**src/rtl/sequencer_pkg.sv**
```systemverilog
// Shared encodings and helpers for the A/B/C stimulus sequencer.
package sequencer_pkg;

  localparam int unsigned STATE_W = 2;
  localparam int unsigned STEP_W  = 3;

  localparam logic [STATE_W-1:0] S_IDLE = 2'd0;
  localparam logic [STATE_W-1:0] S_RUN  = 2'd1;
  localparam logic [STATE_W-1:0] S_DONE = 2'd2;

  localparam logic [STEP_W-1:0] LAST_STEP = 3'd7;

  // Reflected binary Gray code of a 3-bit step number.
  function automatic logic [STEP_W-1:0] bin2gray3(input logic [STEP_W-1:0] b);
    return b ^ (b >> 1);
  endfunction

endpackage

```
**src/rtl/dwell_timer.sv**
```systemverilog
// Counts cycles within one pattern; tick marks the last cycle of the dwell.
module dwell_timer #(
  parameter int unsigned DWELL   = 8,
  parameter int unsigned DWELL_W = 8
) (
  input  logic clk,
  input  logic rst_n,
  input  logic clr,
  input  logic en,
  output logic tick
);

  logic [DWELL_W-1:0] count_q;
  logic               at_last;

  assign at_last = (count_q == DWELL_W'(DWELL - 1));
  assign tick    = en && at_last;

  // Dwell counter: clear wins, otherwise wrap at DWELL-1 while enabled.
  always_ff @(posedge clk or negedge rst_n) begin
    if (!rst_n) begin
      count_q <= '0;
    end else if (clr) begin
      count_q <= '0;
    end else if (en) begin
      if (at_last) begin
        count_q <= '0;
      end else begin
        count_q <= count_q + DWELL_W'(1);
      end
    end
  end

endmodule

```
**src/rtl/abc_stimulus_sequencer.sv**
```systemverilog
// Sweeps {A,B,C} through all eight 3-bit codes in binary or Gray order,
// holding each for DWELL cycles, with a start/busy/done/abort handshake.
module abc_stimulus_sequencer
  import sequencer_pkg::*;
#(
  parameter int unsigned DWELL   = 8,
  parameter int unsigned DWELL_W = 8
) (
  input  logic              clk,
  input  logic              rst_n,
  input  logic              start,
  input  logic              mode,
  input  logic              repeat_en,
  input  logic              abort,
  output logic              A,
  output logic              B,
  output logic              C,
  output logic              valid,
  output logic              busy,
  output logic              done,
  output logic [STEP_W-1:0] step_idx
);

  logic [STATE_W-1:0] state_q;
  logic [STATE_W-1:0] state_d;
  logic [STEP_W-1:0]  step_d;
  logic [STEP_W-1:0]  abc_d;
  logic               mode_q;
  logic               mode_d;
  logic               valid_d;
  logic               busy_d;
  logic               done_d;
  logic               tick;
  logic               timer_en;
  logic               timer_clr;

  // Timer runs only in RUN; leaving RUN or aborting returns it to zero.
  assign timer_en  = (state_q == S_RUN);
  assign timer_clr = (state_q != S_RUN) || abort;

  dwell_timer #(
    .DWELL   (DWELL),
    .DWELL_W (DWELL_W)
  ) u_dwell_timer (
    .clk   (clk),
    .rst_n (rst_n),
    .clr   (timer_clr),
    .en    (timer_en),
    .tick  (tick)
  );

  // State and registered outputs.
  always_ff @(posedge clk or negedge rst_n) begin
    if (!rst_n) begin
      state_q  <= S_IDLE;
      step_idx <= '0;
      mode_q   <= 1'b0;
      {A, B, C} <= 3'b000;
      valid    <= 1'b0;
      busy     <= 1'b0;
      done     <= 1'b0;
    end else begin
      state_q  <= state_d;
      step_idx <= step_d;
      mode_q   <= mode_d;
      {A, B, C} <= abc_d;
      valid    <= valid_d;
      busy     <= busy_d;
      done     <= done_d;
    end
  end

  // Next state: abort outranks completion; DONE always falls back to IDLE.
  always_comb begin
    state_d = state_q;
    case (state_q)
      S_IDLE: begin
        if (start) begin
          state_d = S_RUN;
        end
      end
      S_RUN: begin
        if (abort) begin
          state_d = S_IDLE;
        end else if (tick && (step_idx == LAST_STEP) && !repeat_en) begin
          state_d = S_DONE;
        end
      end
      S_DONE:  state_d = S_IDLE;
      default: state_d = S_IDLE;
    endcase
  end

  // Output values for the upcoming state, registered above.
  always_comb begin
    step_d  = '0;
    mode_d  = mode_q;
    abc_d   = '0;
    valid_d = 1'b0;
    busy_d  = 1'b0;
    done_d  = 1'b0;
    case (state_d)
      S_RUN: begin
        valid_d = 1'b1;
        busy_d  = 1'b1;
        if (state_q == S_IDLE) begin
          step_d = '0;
          mode_d = mode;
        end else if (tick) begin
          step_d = step_idx + 3'd1;
        end else begin
          step_d = step_idx;
        end
        abc_d = mode_d ? bin2gray3(step_d) : step_d;
      end
      S_DONE: begin
        done_d = 1'b1;
      end
      default: begin
      end
    endcase
  end

endmodule
```
**config.mk**
```make
export PLATFORM = asap7
export DESIGN_NAME = abc_stimulus_sequencer
export DESIGN_NICKNAME = d
export VERILOG_FILES = /design/src/rtl/sequencer_pkg.sv /design/src/rtl/dwell_timer.sv /design/src/rtl/abc_stimulus_sequencer.sv
export SDC_FILE = /design/constraint.sdc
export NUM_CORES = 1
export LEC_CHECK = 0
export BUFFER_PORTS_ARGS = -buffer_cell BUFx4_ASAP7_75t_R
export CORE_MARGIN = 2
export CORE_UTILIZATION = 58
export CORNER = TC
export CTS_BUF_LIST = BUFx4_ASAP7_75t_R BUFx8_ASAP7_75t_R
export CTS_CLUSTER_SIZE = 40
export DETAILED_ROUTE_END_ITERATION = 6
export PLACE_DENSITY = 0.81
export SKIP_LAST_GASP = 1
export SLEW_MARGIN = 0
export SYNTH_ARGS = -nofsm -noshare
export SYNTH_HDL_FRONTEND = slang
export SYNTH_SLANG_ARGS = --single-unit
```
**constraint.sdc**
```tcl
# times in ps, capacitances in fF
create_clock -name clk -period 340 [get_ports clk]
set_input_delay 85 -clock clk [delete_from_list [all_inputs] [get_ports clk]]
set_output_delay 85 -clock clk [all_outputs]
set_load 1 [all_outputs]
```
==> summary.md, run 1 <==
| Metric | Value |
|---|---|
| Status | `completed` |
| Share of layout cells above drive strength 1 | `0.353` |
| Total global-route track usage | `0.0391` |
| Initial DRC Count | `28` |
| Count of cell types in the netlist | `32` |
| Most used DFF post-synth | `DFFASRHQNx1` |
| Placement Cell Area | `between 15 and 20 um2` |
| Average size of a mapped cell | `between 0.1 and 0.15 um2` |
| Worst slack, placed | `between 50 and 60 ps` |
| Post-CTS setup repair buffer count | `0` |
| Worst Hold Class | `input pin to async pin` |
| N_diodes | `0` |
| DRC | `0` |
| Vias per cell | `between 5 and 6` |
| Min Hold Slack | `35.2 ps` |
| PwrDens | `just under 7000 nW/um2` |
| Top post-synthesis cells by count | `DFFASRHQNx1, AND2x2, INVx1` |
| Max Transition Viols Final | `0` |
| DIE AREA | `approximately 76 um2` |
| Critical-path top delay cell | `DFFASRHQNx1` |
| CP Cell Sequence | `AND4x2 -> NAND3x1 -> OA211x2 -> OR3x2 -> NAND3x1 -> AND3x2` |
| Final period util | `0.842` |
| Slew at the pin with the worst max-slew slack | `70.0 ps` |
| Routed Antenna Nets | `0` |
| Gpl congestion | `roughly 0.53` |
| Synth top area cells | `DFFASRHQNx1, AND2x2, AND3x1` |
| First-pass GRT wire length | `around 400 um` |
| Clock Sinks | `16` |
| Clk slew on worst S/H paths | `19 ps` |
| M3 routed WL | `130 um` |
| WL M4 | `roughly 20 um` |
| Placeable Area | `20.1 um2` |
| Seq/Total Area, Yosys | `0.465` |
| Most frequent cell after synthesis | `DFFASRHQNx1` |
| Max VDD drop | `approximately 3.1 mV` |
| Clk buf depth | `2` |
| Endpoint class of the critical path | `flip-flop` |
| Routed vias | `~860` |
| Setup CP Type | `flip-flop to flip-flop` |
| Fin. Hold Viols | `0` |
| RSZ-0062 raised after global routing | `false` |
| Routed len/inst | `1.60 um` |
| Worst Skew | `~2.1 ps` |
| TritonCTS clock tree | `done` |
| HPWL Detailed | `183 um` |
| Slew HR | `0.781` |
| Synth top area share | `0.465` |
| Critical Path RT | `373 ps` |
| Total leakage power | `12.4 nW` |
| FP Rows | `16` |
| Clk Latency, worst-skew pair | `approximately 50 ps` |
| Setup TNS | `0 ps` |
| Bufs and invs on worst path | `0` |
| CTS resizes | `0` |
| Xor/xnor share of the synthesized area | `0.0380` |
| H-tree Lvls | `1` |
| Wl on M2 | `between 80 and 90 um` |
| Post-synthesis compound-gate area fraction | `0.107` |
| Share of flip-flops with an asynchronous set or reset | `1.00` |
| Number of iterations in the first detailed-routing pass | `4` |
| Worst path arrival time | `between 300 and 400 ps` |
| Layout Utilization | `0.809` |
| Synthesis-to-layout area growth | `24.5%` |
| Port Buffers | `14` |
| Fin crit period | `286 ps` |
| Hold-fix buffers, CTS | `0` |
| Largest net degree at the start of global routing | `17` |
| Final setup viols | `0` |
| Cell count after synthesis | `87` |
| Initial Utilization | `0.650` |
| Die width | `roughly 8.7 um` |
| Final WL | `237 um` |
| Adder-cell share of the synthesized area | `0` |
| Max FO, Critical Path | `5` |
| Yosys reg bits | `16` |
| Post-layout instance area | `16.2 um2` |
| Post-Syn Area | `roughly 13 um2` |
| Gr ovfl total | `0` |
| Main combinational cell family by area after synthesis | `simple AND/OR/NAND/NOR gates` |
| Fmax | `between 3000 and 4000 MHz` |
| Max-cap viol count | `0` |
| CP top delay family | `simple AND/OR/NAND/NOR gates` |
| Nets | `around 120` |
| Root buffer cell | `BUFx4` |
| Setup slack after layout | `around 54 ps` |
| Most frequent CP cell | `NAND3x1` |
| Die H | `between 8 and 9 um` |
| Simple-gate share of the synthesized area | `0.322` |
| Worst setup SP type | `flip-flop` |
| Num CTS Buffers | `3` |
| Io pins | `15` |
| Max stage delay on crit path | `70 ps` |
| Area leader, netlist | `DFFASRHQNx1` |
| Vias in the first global route | `~850` |
| Syn. warnings | `1` |
-- metrics by stage --
stage,power [W],instances
floorplan,0.0000641,102
global placement,0.0000697,144
detailed placement,0.0000699,144
CTS,0.000112,148
global route,0.000116,148
finish,0.000112,148
-- worst register-to-register path, delay by kind of cell (launching register included) --
kind	cells	stage delay (ps)
DFF	1	70
AOI/OAI and AO/OA	1	41
and+or+nand+nor	5	158
-- cell families after synthesis --
group / after synthesis
AND/OR/NAND/NOR: 40
flip-flops: 16
other: 1
buffers and inverters: 14
XOR/XNOR: 3
AO/OA/AOI/OAI: 13
-- per-layer routing --
layer	up-vias	global-route usage	part of all wire
M2	465	0.0807	0.34
M5	0	0.00749	0.021
M3	46	0.0863	0.55
M1	332	-	-
M7	-	0	0
M6	0	0	0
M4	13	0.0137	0.084
-- path summary, 6_finish.rpt --
kind / end / start / slack [ps] / depth (start not counted)
hold reg to reg: u_dwell_timer.count_q[4] / u_dwell_timer.count_q[4] / 76 / 2
min in group clk: A / abort / 53 / 2
setup reg to reg: C / u_dwell_timer.count_q[5] / 54 / 6
max in group asynchronous: A / rst_n / 290 / 1
setup / recovery: C / u_dwell_timer.count_q[5] / 54 / 6
hold / removal: u_dwell_timer.count_q[2] / rst_n / 35 / 1
-- layout make-up --
| class | count | area, um2 |
|---|---|---|
| clock buffers | 4 | 0.481 |
| fillers | 93 | 3.83 |
| inverters | 9 | 0.437 |
| multi-input cells | 56 | 6.09 |
| flip-flops and latches | 16 | 6.07 |
| well taps | 32 | 0.933 |
| tie cells | 16 | 0.700 |
| repair buffers | 15 | 1.52 |
-- cells in the final DEF (no fill, tap or decap), drive strengths merged --
cell	n
AOI211	1
OR3	6
AO32	1
OA21	1
OR2	3
OA211	1
DFFASRHQN	16
XOR2	2
AND2	8
XNOR2	1
AO21	6
BUF	19
AND4	2
NOR2	3
AND5	1
NAND2	3
OR4	3
TIEHI	16
OAI21	3
INV	9
AND3	6
NAND3	2
NOR3	3
-- registers in the layout, summed over array words and instances (netlist names) --
register	count
B	1
C	1
step_idx	2
mode_q	1
done	1
u_dwell_timer.count_q	8
busy	1
A	1
-- power by group --
| group | internal [W] | total, W | switching (W) |
|---|---|---|---|
| Clock | 0.0000257 | 0.0000428 | 0.0000171 |
| Sequential | 0.0000385 | 0.0000437 | 0.00000524 |
| Combinational | 0.0000116 | 0.0000257 | 0.0000140 |
| Total | 0.0000758 | 0.000112 | 0.0000364 |
(Power assumes the default switching activity.)
==> run 2, diff against run 1 <==
- ABC_AREA: not set -> 1
- CORE_UTILIZATION: 58 -> 59
- clock period: 340 -> 280 ps (I/O delays scaled with it)
==> run 2 against run 1 <==
Against the previous run:
- power rose by 4.7%
- synthesized cell count rose by 38%
- cell area up 22%
- non-clock buffer count is 6 higher
- critical endpoint is now B
- core utilization decreased by 1.6 points
- first-iteration DRC count down 18%
- worst setup slack lost 37 ps
- fmax rose by 8.5%
- sequential power rose by 6.4%
- highest routed layer unchanged
- combinational power rose by 19%
- clock skew increased by 0.95 ps
==> summary.md, run 2 <==
| Metric | Value |
|---|---|
| Max-cap viol count | `0 (unchanged)` |
| HPWL Detailed | `239 um (was 183 um)` |
| Gr ovfl total | `0 (unchanged)` |
| Num CTS Buffers | `3 (unchanged)` |
| Critical Path RT | `311 ps (was 373 ps)` |
| Multi-input gate area in the final layout | `8.44 um2 (was 6.09 um2)` |
| Worst Hold Class | `input pin to async pin (unchanged)` |
| Synth top area share | `0.381 (was 0.465)` |
| Share of flip-flops with an asynchronous set or reset | `1.00 (unchanged)` |
| Fin cells | `192 (was 148)` |
| CTS resizes | `0 (unchanged)` |
| Register Area | `6.07 um2 (unchanged)` |
| Nets | `164 (was 123)` |
| Area leader, netlist | `DFFASRHQNx1 (unchanged)` |
| Vias per cell | `5.67 (was 5.78)` |
| Root buffer cell | `BUFx4 (unchanged)` |
| Synth top area cells | `DFFASRHQNx1, NOR2x1, OAI21x1 (was DFFASRHQNx1, AND2x2, AND3x1)` |
| Endpoint class of the critical path | `flip-flop (unchanged)` |
| Routed vias | `1,088 (was 856)` |
| PwrDens | `5950 nW/um2 (was 6920 nW/um2)` |
| Cell count after synthesis | `120 (was 87)` |
| H-tree Lvls | `1 (unchanged)` |
| Setup CP Type | `flip-flop to flip-flop (unchanged)` |
| GRT M2 Usage | `0.0888 (was 0.0807)` |
| DIE AREA | `84.5 um2 (was 76.4 um2)` |
| First-pass GRT wire length | `475 um (was 389 um)` |
| N_diodes | `0 (unchanged)` |
| Most flops, register | `u_dwell_timer.count_q (unchanged)` |
| Fmax | `3790 MHz (was 3490 MHz)` |
| Worst path arrival time | `295 ps (was 319 ps)` |
| Clk slew on worst S/H paths | `20 ps (was 19 ps)` |
| Clk buf depth | `2 (unchanged)` |
| GR M4 Demand/Resource | `0.0197 (was 0.0137)` |
| Hold-fix buffers, CTS | `0 (unchanged)` |
| Placed Cells | `189 (was 144)` |
| Routed len/inst | `1.47 um (was 1.60 um)` |
| Post-Syn Area | `15.9 um2 (was 13.0 um2)` |
| Gpl congestion | `0.521 (was 0.528)` |
| Busiest grt layer | `M2 (was M3)` |
| GR Util M3 | `0.0842 (was 0.0863)` |
| Die width | `9.19 um (was 8.74 um)` |
| Initial Utilization | `0.639 (was 0.650)` |
| Total global-route track usage | `0.0431 (was 0.0391)` |
| Top post-synthesis cells by count | `INVx1, DFFASRHQNx1, NOR2x1 (was DFFASRHQNx1, AND2x2, INVx1)` |
| Min Hold Slack | `19.4 ps (was 35.2 ps)` |
| Die H | `9.19 um (was 8.74 um)` |
| Slew at the pin with the worst max-slew slack | `54.0 ps (was 70.0 ps)` |
| Clk Latency, worst-skew pair | `51 ps (was 50 ps)` |
| Vias in the first global route | `1,039 (was 849)` |
| Share of layout cells above drive strength 1 | `0.282 (was 0.353)` |
| TritonCTS clock tree | `done (unchanged)` |
| Port Buffers | `14 (unchanged)` |
| Max FO, Critical Path | `4 (was 5)` |
| Worst slack, placed | `13.2 ps (was 56.8 ps)` |
| FP Rows | `18 (was 16)` |
| Post-layout instance area | `19.8 um2 (was 16.2 um2)` |
| Most frequent cell after synthesis | `INVx1 (was DFFASRHQNx1)` |
| Synthesis-to-layout area growth | `24.1% (was 24.5%)` |
| Commonest cells after routing, fill and taps aside | `INVx1, BUFx4, DFFASRHQNx1, TIEHIx1, NOR2x1 (was BUFx4, DFFASRHQNx1, TIEHIx1)` |
| Fin. Hold Viols | `0 (unchanged)` |
| Final setup viols | `0 (unchanged)` |
| Seq/Total Area, Yosys | `0.381 (was 0.465)` |
| Total leakage power | `15.4 nW (was 12.4 nW)` |
| Final WL | `283 um (was 237 um)` |
| Post-CTS setup repair buffer count | `0 (unchanged)` |
| Average size of a mapped cell | `0.133 um2 (was 0.150 um2)` |
| Max VDD drop | `3.22 mV (was 3.06 mV)` |
| Worst Skew | `3.02 ps (was 2.07 ps)` |
| Yosys reg bits | `16 (unchanged)` |
| Placeable Area | `24.9 um2 (was 20.1 um2)` |
| Setup slack after layout | `16.2 ps (was 53.7 ps)` |
| RSZ-0062 raised after global routing | `false (unchanged)` |
| Initial DRC Count | `23 (was 28)` |
| DRC | `0 (unchanged)` |
| Clock Sinks | `16 (unchanged)` |
| Layout fillers | `138 (was 93)` |
| Number of iterations in the first detailed-routing pass | `3 (was 4)` |
| Syn. warnings | `1 (unchanged)` |
| Max reg flops | `8 (unchanged)` |
| Setup TNS | `0 ps (unchanged)` |
| Routed Antenna Nets | `0 (unchanged)` |
| Count of cell types in the netlist | `22 (was 32)` |
| Fin crit period | `264 ps (was 286 ps)` |
| Placement Cell Area | `19.4 um2 (was 15.7 um2)` |
| Top Registers | `u_dwell_timer.count_q x8, step_idx x2 (unchanged)` |
| Status | `completed (unchanged)` |
| Final period util | `0.942 (was 0.842)` |
| Largest net degree at the start of global routing | `17 (unchanged)` |
| Most used DFF post-synth | `DFFASRHQNx1 (unchanged)` |
| Max Transition Viols Final | `0 (unchanged)` |
| Slew HR | `0.831 (was 0.781)` |
| Io pins | `15 (unchanged)` |
| Worst setup SP type | `flip-flop (unchanged)` |
[run 2: kinds of logic (layout without fill, tap and decap cells)]
kind of cell / count (synthesis) / in the layout / share of synthesized area
and+or+nand+nor: 50 / 50 / 0.335
buffers and inverters: 26 / 47 / 0.0861
AOI/OAI and AO/OA: 25 / 25 / 0.175
DFF: 16 / 16 / 0.381
xor gates and xnor gates: 2 / 2 / 0.0201
other: 1 / 16 / 0.00275
[run 2: report_power, final]
group / leakage [nW] / switching (W) / internal (W) / total (W)
sequential: 2.32 / 0.00000338 / 0.0000432 / 0.0000465
combinational: 12.8 / 0.0000203 / 0.0000104 / 0.0000307
clock: 0.358 / 0.0000207 / 0.0000195 / 0.0000402
total: 15.4 / 0.0000445 / 0.0000730 / 0.000117
[run 2: through the flow]
step           total power (W)   util
3_5_place_dp         0.0000786  0.780
6_report              0.000117  0.792
2_1_floorplan        0.0000698      -
5_1_grt               0.000122  0.792
4_1_cts               0.000118  0.792
3_3_place_gp         0.0000781  0.780
[run 2: metal layers]
| metal | share of wire | wire length (um) |
|---|---|---|
| M2 | 0.36 | 102 |
| M3 | 0.49 | 139 |
| M4 | 0.11 | 30 |
| M5 | 0.039 | 11 |
| M6 | 0 | 0 |
| M7 | 0 | 0 |
[run 2: layout make-up]
class / instances / share of cell area
Inverter: 23 / 0.0583
Tie cell: 16 / 0.0354
Clock buffer: 3 / 0.0155
Sequential cell: 16 / 0.307
Timing Repair Buffer: 21 / 0.103
Tap cell: 36 / 0.0531
Multi-Input combinational cell: 77 / 0.427
[run 2: path summary, 6_finish.rpt]
check / from / end / slack [ps] / cells after the start
max in group asynchronous: rst_n / B / 244 / 1
min in group clk: repeat_en / done / 38 / 2
hold reg to reg: mode_q / mode_q / 59 / 1
setup reg to reg: u_dwell_timer.count_q[0] / B / 16 / 9
hold / removal: rst_n / u_dwell_timer.count_q[2] / 19 / 1
setup / recovery: u_dwell_timer.count_q[0] / B / 16 / 9
[run 2: critical path, stage by stage (launching register included)]
cell and delay [ps]:
DFFASRHQNx1 77, NOR2x2 23, INVx1 20, NOR2x1 24
NAND2x1 21, OAI21x1 21, INVx1 13, OAI21x1 19
OAI21x1 14, AOI21x1 12
==> run 3, diff against run 2 <==
- GPL_TIMING_DRIVEN: not set -> 0
==> run 3 against run 2 <==
Against the previous run:
- core utilization shrank 0.99 points
- power shrank 1.3%
- wire length shrank 6.4%
- largest cell class unchanged
- critical path depth shrank 1
- worst setup slack lost 8.3 ps
- non-clock buffer count shrank 3
- sequential power is essentially flat
- count of clock-buffer cells in the layout is the same
- die area is the same
- fmax shrank 3.1%
- worst hold slack gained 1.1 ps
- combinational power shrank 2%
==> summary.md, run 3 (same netlist as run 2, synthesis figures left out) <==
| Metric | Value |
|---|---|
| Num CTS Buffers | `3 (unchanged)` |
| Nets | `161 (was 164)` |
| Placement Cell Area | `19.1 um2 (was 19.4 um2)` |
| Fin. Hold Viols | `0 (unchanged)` |
| Clk buf depth | `2 (unchanged)` |
| Final period util | `0.972 (was 0.942)` |
| FP Rows | `18 (unchanged)` |
| Slew at the pin with the worst max-slew slack | `59.2 ps (was 54.0 ps)` |
| Gr ovfl total | `0 (unchanged)` |
| N_diodes | `0 (unchanged)` |
| Vias in the first global route | `1,007 (was 1,039)` |
| Top Registers | `u_dwell_timer.count_q x8, step_idx x2 (unchanged)` |
| Total leakage power | `14.9 nW (was 15.4 nW)` |
| Worst Skew | `2.50 ps (was 3.02 ps)` |
| Largest net degree at the start of global routing | `17 (unchanged)` |
| Share of layout cells above drive strength 1 | `0.268 (was 0.282)` |
| DRC | `0 (unchanged)` |
| Crit Reg-Reg Startpoint | `u_dwell_timer.count_q[7] (was u_dwell_timer.count_q[0])` |
| Worst setup SP type | `flip-flop (unchanged)` |
| TritonCTS clock tree | `done (unchanged)` |
| Number of iterations in the first detailed-routing pass | `4 (was 3)` |
| Fmax | `3680 MHz (was 3790 MHz)` |
| Io pins | `15 (unchanged)` |
| Placed Cells | `185 (was 189)` |
| Critical-path top delay cell | `DFFASRHQNx1 (unchanged)` |
| Post-CTS setup repair buffer count | `0 (unchanged)` |
| Clock Sinks | `16 (unchanged)` |
| Max Transition Viols Final | `0 (unchanged)` |
| Most flops, register | `u_dwell_timer.count_q (unchanged)` |
| Post-layout instance area | `19.5 um2 (was 19.8 um2)` |
| Total global-route track usage | `0.0393 (was 0.0431)` |
| CP Cell Sequence | `NAND2x2 -> INVx2 -> NAND2x2 -> NOR2x2 -> AND3x1 -> AOI21x1 -> NOR2x2 -> AOI21x1 (was NOR2x2 -> INVx1 -> NOR2x1 -> NAND2x1 -> OAI21x1 -> INVx1 -> OAI21x1 -> OAI21x1 -> AOI21x1)` |
| Root buffer cell | `BUFx4 (unchanged)` |
| Fin cells | `189 (was 192)` |
| Max-cap viol count | `0 (unchanged)` |
| Routed len/inst | `1.40 um (was 1.47 um)` |
| Fin crit period | `272 ps (was 264 ps)` |
| Status | `completed (unchanged)` |
| Max stage delay on crit path | `81 ps (was 77 ps)` |
| Port Buffers | `14 (unchanged)` |
| Final setup viols | `0 (unchanged)` |
| Max FO, Critical Path | `6 (was 4)` |
| RSZ-0062 raised after global routing | `false (unchanged)` |
| Die H | `9.19 um (unchanged)` |
| Final WL | `265 um (was 283 um)` |
| Hold-fix buffers, CTS | `0 (unchanged)` |
| Setup TNS | `0 ps (unchanged)` |
| PwrDens | `5950 nW/um2 (about the same)` |
| DIE AREA | `84.5 um2 (unchanged)` |
| H-tree Lvls | `1 (unchanged)` |
| Commonest cells after routing, fill and taps aside | `INVx1, BUFx4, DFFASRHQNx1, TIEHIx1, NOR2x1 (unchanged)` |
| Max VDD drop | `3.43 mV (was 3.22 mV)` |
| CTS resizes | `0 (unchanged)` |
| FF-to-FF setup slack | `8 ps (was 16 ps)` |
| Initial DRC Count | `8 (was 23)` |
| Vias per cell | `5.67 (unchanged)` |
| Gpl congestion | `0.540 (was 0.521)` |
| Initial Utilization | `0.639 (unchanged)` |
| Die width | `9.19 um (unchanged)` |
| Placeable Area | `24.9 um2 (unchanged)` |
| Routed vias | `1,071 (was 1,088)` |
| Clk slew on worst S/H paths | `19 ps (was 20 ps)` |
| Worst path arrival time | `303 ps (was 295 ps)` |
| Critical Path RT | `311 ps (about the same)` |
| Slew HR | `0.815 (was 0.831)` |
| Max reg flops | `8 (unchanged)` |
| HPWL Detailed | `218 um (was 239 um)` |
| Synthesis-to-layout area growth | `22.5% (was 24.1%)` |
| First-pass GRT wire length | `446 um (was 475 um)` |
| Clk Latency, worst-skew pair | `50 ps (was 51 ps)` |
| Setup CP Type | `flip-flop to flip-flop (unchanged)` |
| Routed Antenna Nets | `0 (unchanged)` |
| Crit path from | `u_dwell_timer.count_q[7] (was u_dwell_timer.count_q[0])` |
| Endpoint class of the critical path | `flip-flop (unchanged)` |
| Worst Hold Class | `input pin to async pin (unchanged)` |
run 3: cell count changes in the layout (fill, tap and decap cells not counted):
cell / change
BUFx6f: +1
BUFx2: +3
BUFx3: -7
run 3: per-layer routing:
metal / wire, um / global-route usage / vias to the layer above
M3: 119 / 0.0725 / 47
M4: 32 / 0.0225 / 13
M2: 102 / 0.0818 / 581
M7: 0 / 0 / -
M5: 10 / 0.0166 / 0
M6: 0 / 0 / 0
M1: - / - / 430
run 3: power breakdown:
group          leakage [nW]  total (W)  switching [W]  internal [W]
sequential             2.32  0.0000465     0.00000331     0.0000432
combinational          12.3  0.0000300      0.0000204    0.00000964
clock                 0.358  0.0000395      0.0000200     0.0000194
run 3: final cells by class:
type | instances | area [um2]
fillers | 146 | 5.42
clock buffers | 3 | 0.306
tie cells | 16 | 0.700
inverters | 23 | 1.15
repair buffers | 15 | 1.57
plain buffers | 3 | 0.219
well taps | 36 | 1.05
flip-flops and latches | 16 | 6.07
multi-input cells | 77 | 8.44
run 3: worst max-delay path, delay by kind of cell (launching register included):
kind	cells	cell delay (ps)
simple gates	5	115
flops	1	81
buf+inv	1	12
compound gates	2	42
run 3: worst paths after layout:
path | end | cells after the start
max | B | 8
min | u_dwell_timer.count_q[6] | 1
max reg2reg | B | 8
min reg2reg | mode_q | 1
max in group asynchronous | A | 1
min in group clk | done | 2
run 3: through the flow:
stage	total power [W]	setup WS [ps]	util	hold slack, ps
global placement	0.0000774	2.05	0.764	58.7
floorplan	0.0000698	19.3	-	48.8
CTS	0.000117	6.83	0.777	21.7
global route	0.000120	0.627	0.782	20.8
finish	0.000116	7.91	0.782	20.6
detailed placement	0.0000779	1.39	0.764	59.1
